## config.mk

```make
export PLATFORM = ihp-sg13g2
export DESIGN_NAME = relm_keyq
export DESIGN_NICKNAME = d
export VERILOG_FILES = /design/src/rtl/relm_keyq.sv
export SDC_FILE = /design/constraint.sdc
export NUM_CORES = 1
export LEC_CHECK = 0
export BUFFER_PORTS_ARGS = -buffer_cell sg13g2_buf_4
export CORE_ASPECT_RATIO = 0.75
export CORE_MARGIN = 20
export CORE_UTILIZATION = 53
export DETAILED_ROUTE_END_ITERATION = 8
export MAX_ROUTING_LAYER = Metal4
export PLACE_DENSITY = 0.78
export SYNTH_ARGS = -nofsm -noshare
export SYNTH_HDL_FRONTEND = slang
export SYNTH_SLANG_ARGS = --single-unit
```

## constraint.sdc

```tcl
create_clock -name clk -period 3.35 [get_ports clk]
set_input_delay 0.8375 -clock clk [delete_from_list [all_inputs] [get_ports clk]]
set_output_delay 0.8375 -clock clk [all_outputs]
set_load 0.1 [all_outputs]
```

## src/rtl/relm_keyq.sv

```systemverilog
// -----------------------------------------------------------------------------
// relm_keyq -- key/switch event queue feeding one ReLM core pop port.
//
// The raw key vector is synchronised, debounced as a whole with one shared
// counter, and every committed change becomes an event word in a small
// first-word-fall-through FIFO. Software pops key edges instead of polling
// key levels.
//
// Event word: [NK-1:0] new stable state, [2NK-1:NK] changed-key mask,
//             [2NK] lost (an earlier event was dropped), upper bits zero.
//
// Ports:
//   clk           system clock
//   rst           asynchronous active-high reset
//   key_in        raw keys, active-high
//   pop_in        from core pop_out; bit WD is the consume strobe
//   pop_out       to core pop_in; bit WD=1 means empty, WD-1:0 head event
//   overflow_out  sticky: an event was dropped since the last reset
// -----------------------------------------------------------------------------
module relm_keyq #(
  parameter int WD   = 32,
  parameter int NK   = 15,
  parameter int DEB  = 1000,
  parameter int WDEB = 20,
  parameter int WQ   = 4
) (
  input  logic          clk,
  input  logic          rst,
  input  logic [NK-1:0] key_in,
  input  logic [WD:0]   pop_in,
  output logic [WD:0]   pop_out,
  output logic          overflow_out
);

  localparam int             DEPTH   = 1 << WQ;
  localparam logic [WDEB-1:0] CNT_MAX = WDEB'(DEB - 1);

  // Synchroniser and debounce state
  logic [NK-1:0]   r_sync1, r_sync2, r_cand, r_stable;
  logic [WDEB-1:0] r_cnt;
  logic            r_commit;
  logic [2*NK-1:0] r_evt;      // {changed mask, new state}

  // FIFO state
  logic [WQ:0]     r_wr_ptr, r_rd_ptr;
  logic [WD-1:0]   r_mem [DEPTH];
  logic [WD:0]     r_pop;
  logic            r_pend;     // a drop happened, next accepted event carries lost=1
  logic            r_ovf;

  logic            w_pop, w_full, w_wr_en, w_drop;
  logic [WQ:0]     w_rd_next, w_wr_next;
  logic [WD-1:0]   w_wdata;
  logic [WD:0]     w_pop_next;
  logic            w_unused_pop;

  // Only the strobe bit of the core word is meaningful here.
  assign w_unused_pop = ^pop_in[WD-1:0];

  // ---------------------------------------------------------------------------
  // Synchroniser + debounce. Any difference between the synchronised vector and
  // the candidate restarts the shared counter, so a glitch (or a return to the
  // old value) shorter than DEB cycles never reaches r_stable.
  // ---------------------------------------------------------------------------
  // NOTE: state registers use non-blocking (<=) so every flop samples the
  // pre-edge values; blocking here would collapse the two-flop synchroniser.
  always_ff @(posedge clk or posedge rst) begin
    if (rst) begin
      r_sync1  <= '0;
      r_sync2  <= '0;
      r_cand   <= '0;
      r_stable <= '0;
      r_cnt    <= '0;
      r_commit <= 1'b0;
      r_evt    <= '0;
    end else begin
      r_sync1  <= key_in;
      r_sync2  <= r_sync1;
      r_commit <= 1'b0;
      if (r_sync2 != r_cand) begin
        r_cand <= r_sync2;
        r_cnt  <= '0;
      end else if ((r_cand != r_stable) && (r_cnt == CNT_MAX)) begin
        r_stable <= r_cand;
        r_commit <= 1'b1;
        r_evt    <= {r_cand ^ r_stable, r_cand};
      end else if (r_cnt != CNT_MAX) begin
        r_cnt <= r_cnt + WDEB'(1);
      end
    end
  end

  // ---------------------------------------------------------------------------
  // FIFO control. Occupancy counts the displayed head too, so a consume in the
  // same cycle as a write frees the slot the write needs.
  // ---------------------------------------------------------------------------
  assign w_pop     = pop_in[WD] & ~r_pop[WD];
  assign w_full    = (r_wr_ptr[WQ] != r_rd_ptr[WQ]) &&
                     (r_wr_ptr[WQ-1:0] == r_rd_ptr[WQ-1:0]);
  assign w_wr_en   = r_commit & (~w_full | w_pop);
  assign w_drop    = r_commit & ~w_wr_en;
  assign w_rd_next = r_rd_ptr + (WQ+1)'(w_pop);
  assign w_wr_next = r_wr_ptr + (WQ+1)'(w_wr_en);

  // NOTE: every always_comb output gets a default first so no path leaves it
  // unassigned, which would otherwise infer a latch.
  always_comb begin
    w_wdata           = '0;
    w_wdata[2*NK-1:0] = r_evt;
    w_wdata[2*NK]     = r_pend;
  end

  // Next head. After a consume the following entry (or empty) shows at once;
  // if the queue held only the consumed head and an event is being written in
  // the same cycle, the new word is forwarded so no empty gap appears. An idle
  // empty head picks up a freshly written entry one cycle after the write.
  always_comb begin
    w_pop_next = r_pop;
    if (w_pop || r_pop[WD]) begin
      if (w_rd_next != r_wr_ptr)
        w_pop_next = {1'b0, r_mem[w_rd_next[WQ-1:0]]};
      else if (w_pop && w_wr_en)
        w_pop_next = {1'b0, w_wdata};
      else
        w_pop_next = {1'b1, {WD{1'b0}}};
    end
  end

  always_ff @(posedge clk or posedge rst) begin
    if (rst) begin
      r_wr_ptr <= '0;
      r_rd_ptr <= '0;
      r_pop    <= {1'b1, {WD{1'b0}}};
      r_pend   <= 1'b0;
      r_ovf    <= 1'b0;
    end else begin
      r_wr_ptr <= w_wr_next;
      r_rd_ptr <= w_rd_next;
      r_pop    <= w_pop_next;
      if (w_drop) begin
        r_pend <= 1'b1;
        r_ovf  <= 1'b1;
      end else if (w_wr_en) begin
        r_pend <= 1'b0;
      end
    end
  end

  // NOTE: the storage array is deliberately not reset; the pointers define
  // which words are valid, and leaving it out keeps it mappable to RAM.
  always_ff @(posedge clk) begin
    if (w_wr_en) r_mem[r_wr_ptr[WQ-1:0]] <= w_wdata;
  end

  assign pop_out      = r_pop;
  assign overflow_out = r_ovf;

endmodule

```

# Word-level counts from Yosys, hierarchy flattened
# Memory sizes are Yosys's and may differ from the RTL's.
# Index checks and enable logic that the tools add are counted.
# classes
addsub	3
n_eq_ne	8
n_mux	11
bitwise	9
reduce_logical	8
# ops
cell	n
33-bit two-way mux	2
20-bit two-way mux	3
15-bit != test	2
20-bit by 1-bit adder with 20-bit output (second input constant)	1
20-bit by 10-bit == test with 1-bit output (second input constant)	1
20-bit by 10-bit != test with 1-bit output (second input constant)	1
15-bit bitwise XOR	1
5-bit by 1-bit adder with 5-bit output	2
1-bit two-way mux	6
5-bit != test	1
4-bit == test	1
1-bit NOT	4
2-bit AND reduction	2
2-bit nonzero test	2
1-bit bitwise AND	3
1-bit logical AND	3
2-bit != test (second input constant)	1
1-bit logical OR	1
1-bit != test	1
1-bit OR	1
# word_totals
register_bits	156
ramBits	496
out_inout_bits	34
word_cells	52
memories	1
# mem_list
name	words	width	rd	rd_ports_with_merged_regs	wr	line_no	text
r_mem	16	31	1	0	1	46	logic [WD-1:0] r_mem [DEPTH];

# Depth between registers and ports, before layout
# Gate-level depths: netlist of run 1.
# depth
ltp_word	8
ltp_mapped	14
ltp_nobuf	8

# Worst setup path after synthesis of run 1
# OpenSTA, ideal clock, no wires.
# synth_path
path_type	in2reg
startpoint	input pop_in[32]
endpoint	register r_pop[12], in the netlist pop_out[12]
t_arrival_ps	2019
setup_slack_ps	1203
cell_stages	11
cell_sequence	buf_16 -> and4_1 -> buf_1 -> a21oi_2 -> or3_1 -> a221oi_1 -> and3_1 -> buf_8 -> buf_16 -> a22oi_1 -> o21ai_1
# synth_between
elab_chain_len	6
# synth_lines
item	line_no	text
start: declaration	30	input logic [WD:0] pop_in,
1-bit bitwise AND (*)	97	assign w_pop = pop_in[WD] & ~r_pop[WD];
parallel branches: the longest is 5 deep, another holds memory read 16 x 31 bit	-	
end signal: assignment	133	r_pop <= {1'b1, {WD{1'b0}}};
end signal: assignment	139	r_pop <= w_pop_next;
end: declaration	47	logic [WD:0] r_pop;
# Every way passes the cells marked *.
# A chain may end at the register's enable or synchronous reset.

# Worst setup path after layout of run 1
# layout_path
startpoint	input pop_in[32]
endpoint	memory r_mem[14][15] (netlist name)
# layout_between
elab_chain_len	5
# layout_lines
item	line_no	text
1-bit bitwise AND	97	
1-bit OR	100	assign w_wr_en = r_commit & (~w_full | w_pop);
1-bit bitwise AND	100	
1-bit two-way mux	152	if (w_wr_en) r_mem[r_wr_ptr[WQ-1:0]] <= w_wdata;
1-bit two-way mux (not written as such)	152	
end: declaration	46	
# No other way between the ends.

==> results of run 1 <==
-- kinds of logic after synthesis --
kind of cell / after synthesis / synth area share [%]
AO/OA/AOI/OAI: 537 / 9.55
XOR/XNOR: 63 / 1.58
buffers and inverters: 390 / 7.84
flip-flops: 636 / 53.9
multiplexers: 627 / 20.7
other: 2 / 0.0251
AND/OR/NAND/NOR: 418 / 6.41
-- final cells by class --
cell class | count | area, um^2 | area share (%)
Clock buffer | 97 | 4400 | 6.74
Clock inverter | 1 | 10.9 | 0.0167
Inverter | 82 | 461 | 0.706
Multi-Input combinational cell | 1645 | 22100 | 33.9
Sequential cell | 636 | 31200 | 47.7
Tie cell | 497 | 3610 | 5.53
Timing Repair Buffer | 407 | 3530 | 5.40
-- metal layers --
layer | global-route usage [%] | share of wire [%]
Metal5 | - | 0
Metal4 | 0.219 | 3.6
Metal2 | 24.7 | 50
Metal3 | 18.1 | 47
-- sequential cells by signal, indices dropped and copies added (netlist names) --
signal / flops
r_mem: 496
r_cand: 15
r_wr_ptr: 5
r_sync2: 15
r_sync1: 15
r_evt: 16
pop_out: 32
r_cnt: 20
r_commit: 1
r_pend: 1
r_stable: 14
overflow_out: 1
r_rd_ptr: 5
-- report_power, final --
part	internal, mW	switching [mW]	total (mW)
combinational	2.09	3.75	5.84
sequential	10.6	0.150	10.7
clock	4.21	2.24	6.45
total	16.9	6.13	23.0
-- through the flow --
step	total power, mW	hold WS (ps)	std cells
2_1_floorplan	14.9	184	3168
3_3_place_gp	16.4	185	3267
3_5_place_dp	16.5	184	3267
4_1_cts	22.9	168	3365
5_1_grt	23.7	164	3365
6_report	23.0	186	3365
-- cells in the mapped netlist (2+ instances only) --
cell / number / area share (%)
xor2_1: 38 / 0.95
o21ai_1: 217 / 3.4
nor3_1: 9 / 0.14
and2_1: 9 / 0.14
nand2_1: 59 / 0.74
buf_1: 103 / 1.3
buf_4: 37 / 0.93
a21oi_1: 134 / 2.1
mux4_1: 30 / 2.0
or3_1: 20 / 0.44
buf_16: 4 / 0.31
or2_1: 18 / 0.28
buf_8: 77 / 3.1
inv_1: 79 / 0.74
nor3_2: 2 / 0.056
a22oi_1: 93 / 1.7
nand3b_1: 12 / 0.26
a221oi_1: 81 / 2.0
inv_4: 2 / 0.038
buf_2: 87 / 1.4
nor4_1: 10 / 0.19
a21o_1: 11 / 0.24
nand2b_1: 80 / 1.3
mux2_1: 597 / 19
nand4_1: 17 / 0.32
and4_1: 4 / 0.10
and3_1: 4 / 0.088
nor2b_1: 18 / 0.28
xnor2_1: 25 / 0.63
nor4_2: 2 / 0.075
nor2_1: 129 / 1.6
dfrbpq_1: 636 / 54
nand3_1: 21 / 0.33
-- worst paths after layout --
kind,startpoint,to,cells past startpoint
max in group asynchronous,rst,r_sync2[7]$_DFF_PP0_,6
min in group asynchronous,rst,r_cnt[7]$_DFFE_PP0P_,2
min reg2reg,r_sync1[0]$_DFF_PP0_,r_sync2[0]$_DFF_PP0_,0
max reg2reg,r_rd_ptr[2]$_DFF_PP0_,pop_out[5]$_DFFE_PP0P_,10
max,pop_in[32],r_mem[14][15]$_DFFE_PP_,10
min,r_sync1[0]$_DFF_PP0_,r_sync2[0]$_DFF_PP0_,0
-- worst register-to-register path, stage by stage, from the launching register on --
cell and delay [ps]:
dfrbpq_1 330, buf_1 290, buf_1 260, xnor2_1 450
buf_1 260, buf_1 230, mux4_1 150, nor2_1 70
a221oi_1 140, nand2_1 140, o21ai_1 120
==> impl_metrics.tcl, run 1 <==
set metrics [dict create \
    outcome "finished, violations left" \
    violations "fanout limit" \
    fin_worst_skew_ps 11.5 \
    grt_max_degree 17 \
    fillCellCount 5017 \
    critPathBufInv 4 \
    grt_pass1_vias 22914 \
    dpl.hpwl_um 87100 \
    place_area_um2 60900 \
    power_density_nw_per_um2 353 \
    core-area_um2 107000 \
    start_kind "input port" \
    grt_use_total_pct 14.6 \
    synth_cells 2673 \
    ys_warn_count 1 \
    worst_ep_arrival_time_ps 3050 \
    metal2_length_um 57000 \
    vias_per_cell 6.55 \
    cp_slowest_cell "nor2_1" \
    post-place-ws_ps 222 \
    cts_buffer_depth 3 \
    vias 22024 \
    cts_buffers 97 \
    crit_type "in -> reg" \
    final_antenna_net_count 0 \
    initial_core_util_pct 54.2 \
    wl_per_cell_um 34.1 \
    cts_setup_buffers 0 \
    cts_resized 0 \
    wirelength_um 115000 \
    first_iter_violations 1219 \
    clk_pin_slew_worst_paths_ps 20 \
    root_buffer "buf_16" \
    min_period_ps 2840 \
    vdd_drop_max_uv 7550 \
    cp_cell_sequence "buf_4 -> and2_1 -> buf_1 -> nor3_2 -> nor2_1 -> nand3_1 -> nor2_1 -> buf_4 -> buf_2 -> mux2_1" \
    wl_metal3_um 53700 \
    die_h_um 326 \
    relSlewSlack_pct 70.7 \
    rsz0062_at_grt "no" \
    final_cell_mix "dfrbpq_1, mux2_1, tiehi, buf_1, o21ai_1" \
    cts_max_level 4 \
    cp.required_ps 3560 \
    grt_pass1_wl_um 172000 \
    r2r_slack_ps 780 \
    drc 0 \
    hold_viol 0 \
    placementRows 74 \
    diodes 0 \
    crit_family "simple AND/OR/NAND/NOR gates" \
    routabilityCongestion 0.621 \
    stdcell_area_um2 65300 \
    netlist_area_um2 57800 \
    die_w_um 421 \
    end_kind "flip-flop" \
    synth-seq-cells 636 \
    tap_cells 0 \
    syn_area_per_cell_um2 21.6 \
    cpPeakStageDelay_ps 490 \
    layout_commonest_cell "dfrbpq_1" \
    postLayoutCoreUtil_pct 61.2 \
    antenna_found_initial 0 \
    setup_ws_ps 506 \
    worstPathMaxFanout 8 \
    drv_fanout 1 \
    dieArea_um2 137000 \
    dr.pass1.iters 6 \
    syn_to_final_growth_pct 12.9 \
    setup-tns-final_ps 0 \
    synth_cell_type_count 41 \
    cts_tree "built" \
    io_pins 84 \
    wl_metal4_um 4080 \
    tightest_slew_ps 734 \
    drv_cap 0 \
    insertion_delay_ps 330 \
    ys_seq_area_share_pct 53.9 \
    slew_violations 0 \
    clock.fmax_mhz 352 \
    io_buffers 50 \
    grt_overflow 0 \
    power_leakage_nw 3030 \
    final-setup-viol-count 0 \
    holdCritPathClass "reg -> reg" \
    fin_nets 3416 \
    layout-drive-gt1-share_pct 6.06 \
    synth_flop_cell "dfrbpq_1" \
    fin_crit_sh_pct 84.9 \
    ctsHoldBuffers 0 \
    cts_num_sinks 636 \
]
Note: power is estimated with default switching activity, not from simulation.
==> run 2, diff against run 1 <==
--- a/config.mk
+++ b/config.mk
@@ -11,7 +11,7 @@
 export CORE_UTILIZATION = 53
 export DETAILED_ROUTE_END_ITERATION = 8
 export MAX_ROUTING_LAYER = Metal4
-export PLACE_DENSITY = 0.78
+export PLACE_DENSITY = 0.75
 export SYNTH_ARGS = -nofsm -noshare
 export SYNTH_HDL_FRONTEND = slang
 export SYNTH_SLANG_ARGS = --single-unit
==> constraint.sdc (replaced) <==
create_clock -name clk -period 2.89 [get_ports clk]
set_input_delay 0.7225 -clock clk [delete_from_list [all_inputs] [get_ports clk]]
set_output_delay 0.7225 -clock clk [all_outputs]
set_load 0.1 [all_outputs]
==> impl_metrics.tcl, run 2 (synthesized netlist as in run 1, its figures left out) <==
set metrics [dict create \
    outcome "finished, violations left" \
    violations "fanout limit" \
    end_kind "flip-flop" \
    cts_tree "built" \
    antenna_found_initial 0 \
    io_pins 84 \
    drv_cap 0 \
    relSlewSlack_pct 75.9 \
    final-setup-viol-count 0 \
    final_cell_mix "dfrbpq_1, mux2_1, tiehi, buf_1, o21ai_1" \
    setup-tns-final_ps 0 \
    clock.fmax_mhz 397 \
    io_buffers 50 \
    first_iter_violations 1200 \
    r2r_start "r_rd_ptr[0]$_DFF_PP0_" \
    ctsHoldBuffers 0 \
    dpl.hpwl_um 88600 \
    power_mw 26.7 \
    placementRows 74 \
    start_kind "flip-flop" \
    cts_num_sinks 636 \
    ff2ff_path_depth 9 \
    drc 0 \
    swShare_pct 26.6 \
    p_sw_mw 7.12 \
    tightest_slew_ps 605 \
    initial_core_util_pct 54.2 \
    cts_setup_buffers 0 \
    power_frac_seq_pct 46.6 \
    worst_ep_arrival_time_ps 2730 \
    wl_per_cell_um 35.0 \
    syn_to_final_growth_pct 13.4 \
    crit_start "r_rd_ptr[0]$_DFF_PP0_" \
    core-area_um2 107000 \
    min_period_ps 2520 \
    power_density_nw_per_um2 408 \
    r2r-end "r_mem[7][20]$_DFFE_PP_" \
    dr.pass1.iters 5 \
    cp.required_ps 3100 \
    grt_use_total_pct 15.1 \
    grt_max_degree 17 \
    holdCritPathClass "reg -> reg" \
    root_buffer "buf_16" \
    grt_pass1_wl_um 178000 \
    dieArea_um2 137000 \
    grt_overflow 0 \
    layout_commonest_cell "dfrbpq_1" \
    slew_violations 0 \
    clk_pin_slew_worst_paths_ps 30 \
    final_antenna_net_count 0 \
    rsz0062_at_grt "no" \
    fin_worst_skew_ps 11.7 \
    die_w_um 421 \
    crit_type "reg -> reg" \
    wirelength_um 118000 \
    cts_resized 0 \
    cts_buffers 97 \
    p_int_mw 19.6 \
    cts_buffer_depth 3 \
    layout-drive-gt1-share_pct 7.13 \
    hold_viol 0 \
    clkPwrFrac_pct 28.0 \
    drv_fanout 1 \
    vias 22195 \
    vias_per_cell 6.57 \
    grt_pass1_vias 23324 \
    power_leakage_nw 3020 \
    diodes 0 \
    cts_max_level 4 \
    worstPathMaxFanout 7 \
    fin_nets 3430 \
    fin_crit_sh_pct 87.1 \
    die_h_um 326 \
    vdd_drop_max_uv 8700 \
    routabilityCongestion 0.584 \
    combinationalPowerShare_pct 25.4 \
    endpoint "r_mem[7][20]$_DFFE_PP_" \
    r2r_slack_ps 370 \
    largest_reg_flops 496 \
    tap_cells 0 \
    insertion_delay_ps 330 \
]
==> run 2: area by class of cell <==
type / instances / area (um^2)
inverter: 82 / 461
multi-input combinational: 1645 / 22100
clock buffer: 97 / 4400
fill: 5006 / 41000
sequential: 636 / 31200
clock inverter: 1 / 10.9
timing repair buffer: 421 / 3810
tie: 497 / 3610
==> run 2: metrics by stage <==
| stage | instance area (um^2) | util [%] | worst slack [ps] | std cells | hold slack, ps |
|---|---|---|---|---|---|
| floorplan | 61400 | - | 739 | 3168 | 184 |
| global placement | 61200 | 57.4 | 106 | 3281 | 184 |
| detailed placement | 61200 | 57.4 | 108 | 3281 | 184 |
| CTS | 65600 | 61.5 | 435 | 3379 | 186 |
| global route | 65600 | 61.5 | 205 | 3379 | 191 |
| finish | 65600 | 61.5 | 373 | 3379 | 188 |
==> run 2: metal layers <==
layer / wire length, um / track usage, % / up-vias
Metal2: 58300 / 25.5 / 10557
Metal1: - / - / 10929
Metal5: 0 / - / -
Metal4: 4930 / 0.334 / 0
Metal3: 54900 / 18.6 / 709
==> run 2: worst max-delay path: stages (launching register included) <==
cell and delay [ps]:
dfrbpq_1 270, buf_1 180, buf_1 170, xor2_1 160, nor3_2 80, nor2_1 240, nand3_1 320, nor2_1 390
buf_1 350, mux2_1 230
==> run 2: worst min-delay path by stage <==
stage	to	cells past startpoint	slack [ps]	startpoint
final	r_sync2[12]$_DFF_PP0_	0	190	r_sync1[12]$_DFF_PP0_
after global routing	r_sync2[12]$_DFF_PP0_	0	190	r_sync1[12]$_DFF_PP0_
after CTS	r_sync2[12]$_DFF_PP0_	0	190	r_sync1[12]$_DFF_PP0_
after detailed placement	r_sync2[10]$_DFF_PP0_	0	180	r_sync1[10]$_DFF_PP0_
after global placement	r_sync2[12]$_DFF_PP0_	0	180	r_sync1[12]$_DFF_PP0_
after floorplan	r_sync2[0]$_DFF_PP0_	0	180	r_sync1[0]$_DFF_PP0_
==> run 2: power by group through the flow <==
stage | clock, mW | combinational, mW | sequential (mW)
6_report | 7.48 | 6.79 | 12.5
5_1_grt | 7.80 | 7.28 | 12.5
4_1_cts | 7.49 | 6.68 | 12.5
3_5_place_dp | 0 | 6.64 | 12.5
3_3_place_gp | 0 | 6.49 | 12.5
2_1_floorplan | 0 | 4.23 | 13.1
==> run 3, diff against run 2 <==
==> constraint.sdc (replaced) <==
create_clock -name clk -period 3.2 [get_ports clk]
set_input_delay 0.8 -clock clk [delete_from_list [all_inputs] [get_ports clk]]
set_output_delay 0.8 -clock clk [all_outputs]
set_load 0.1 [all_outputs]
==> impl_metrics.tcl, run 3 (synthesized netlist as in run 1, its figures left out) <==
set metrics [dict create \
    outcome "finished, violations left" \
    violations "fanout limit" \
    finalNonFillerCells 3367 \
    fin_crit_sh_pct 84.4 \
    grt_max_degree 17 \
    routabilityCongestion 0.591 \
    die_w_um 421 \
    final_cell_mix "dfrbpq_1, mux2_1, tiehi, buf_1, o21ai_1" \
    grt_use_total_pct 14.8 \
    crit_start "pop_in[32]" \
    grt_pass1_wl_um 175000 \
    cts_setup_buffers 0 \
    io_pins 84 \
    placementRows 74 \
    crit_top_cell "buf_2" \
    vdd_drop_max_uv 15100 \
    holdCritPathClass "reg -> reg" \
    hold_viol 0 \
    antenna_found_initial 0 \
    relSlewSlack_pct 74.2 \
    dpl.hpwl_um 86800 \
    largest_reg_flops 496 \
    root_buffer "buf_16" \
    power_density_nw_per_um2 369 \
    cpPeakStageDelay_ps 350 \
    drc 0 \
    grt_overflow 0 \
    holdWs_ps 188 \
    clock.fmax_mhz 370 \
    worstPathMaxFanout 8 \
    cts_buffers 97 \
    slew_violations 0 \
    drv_cap 0 \
    ctsHoldBuffers 0 \
    crit_type "in -> reg" \
    tap_cells 0 \
    cp_slowest_cell "and4_1" \
    cts_resized 0 \
    cts_num_sinks 636 \
    cts_buffer_depth 3 \
    final-setup-viol-count 0 \
    critPathBufInv 4 \
    end_kind "flip-flop" \
    wirelength_um 116000 \
    insertion_delay_ps 330 \
    layout_commonest_cell "dfrbpq_1" \
    clk_pin_slew_worst_paths_ps 20 \
    cts_tree "built" \
    io_buffers 50 \
    crit_family "simple AND/OR/NAND/NOR gates" \
    grt_pass1_vias 23139 \
    first_iter_violations 1252 \
    power_leakage_nw 3050 \
    syn_to_final_growth_pct 12.8 \
    diodes 0 \
    worstHoldStart "r_sync1[5]$_DFF_PP0_" \
    final_antenna_net_count 0 \
    dieArea_um2 137000 \
    vias 21954 \
    cts_max_level 4 \
    setup-tns-final_ps 0 \
    rsz0062_at_grt "no" \
    worst_ep_arrival_time_ps 2890 \
    dr.pass1.iters 5 \
    vias_per_cell 6.52 \
    cp_cell_sequence "buf_4 -> buf_1 -> and4_1 -> a21oi_2 -> or3_1 -> a221oi_1 -> and3_1 -> buf_2 -> buf_2 -> a22oi_1 -> o21ai_1" \
    layout-drive-gt1-share_pct 6.12 \
    fin_nets 3418 \
    fin_worst_skew_ps 9.58 \
    placed_cells 3269 \
    tightest_slew_ps 646 \
    die_h_um 326 \
    drv_fanout 1 \
    core-area_um2 107000 \
    start_kind "input port" \
    initial_core_util_pct 54.2 \
    min_period_ps 2700 \
    cp.required_ps 3390 \
    r2r_start "r_rd_ptr[0]$_DFF_PP0_" \
    wl_per_cell_um 34.3 \
]
run 3: cell count changes in the layout (fill, tap and decap cells not counted), sizes merged:
cell,previous run,this run
buf,518,506
run 3: layout make-up:
type	instances	area [um^2]
inverters	82	461
fillers	4950	41400
clock inverters	1	10.9
repair buffers	409	3480
flip-flops and latches	636	31200
multi-input cells	1645	22100
tie cells	497	3610
clock buffers	97	4400
run 3: final timing paths:
check / slack, ps / to / depth (start not counted)
max: 500 / pop_out[26]$_DFFE_PP0P_ / 11
min: 190 / r_sync2[5]$_DFF_PP0_ / 0
max reg2reg: 560 / r_mem[3][12]$_DFFE_PP_ / 10
min reg2reg: 190 / r_sync2[5]$_DFF_PP0_ / 0
max in group asynchronous: 1660 / pop_out[1]$_DFFE_PP0P_ / 5
min in group asynchronous: 740 / r_sync2[4]$_DFF_PP0_ / 2
run 3: where the power goes:
part / switching, mW / internal, mW / total, mW
Clock: 2.35 / 4.40 / 6.76
Sequential: 0.162 / 11.1 / 11.2
Combinational: 3.90 / 2.16 / 6.06
run 3: layer usage:
layer   routed length [um]  global-route usage (%)  vias to the layer above
Metal5                   0                       -                        -
Metal3               54200                    18.4                      660
Metal4                4330                   0.279                        0
Metal1                   -                       -                    10903
Metal2               57000                    24.8                    10391
run 3: through the flow:
stage               util [%]  instance area (um^2)  worst slack (ps)  total power, mW
global route            61.2                 65200               431             24.8
finish                  61.2                 65200               498             24.1
CTS                     61.2                 65200               631             24.0
floorplan                  -                 61400               971             15.6
global placement        57.1                 60800               283             17.1
detailed placement      57.1                 60800               230             17.2
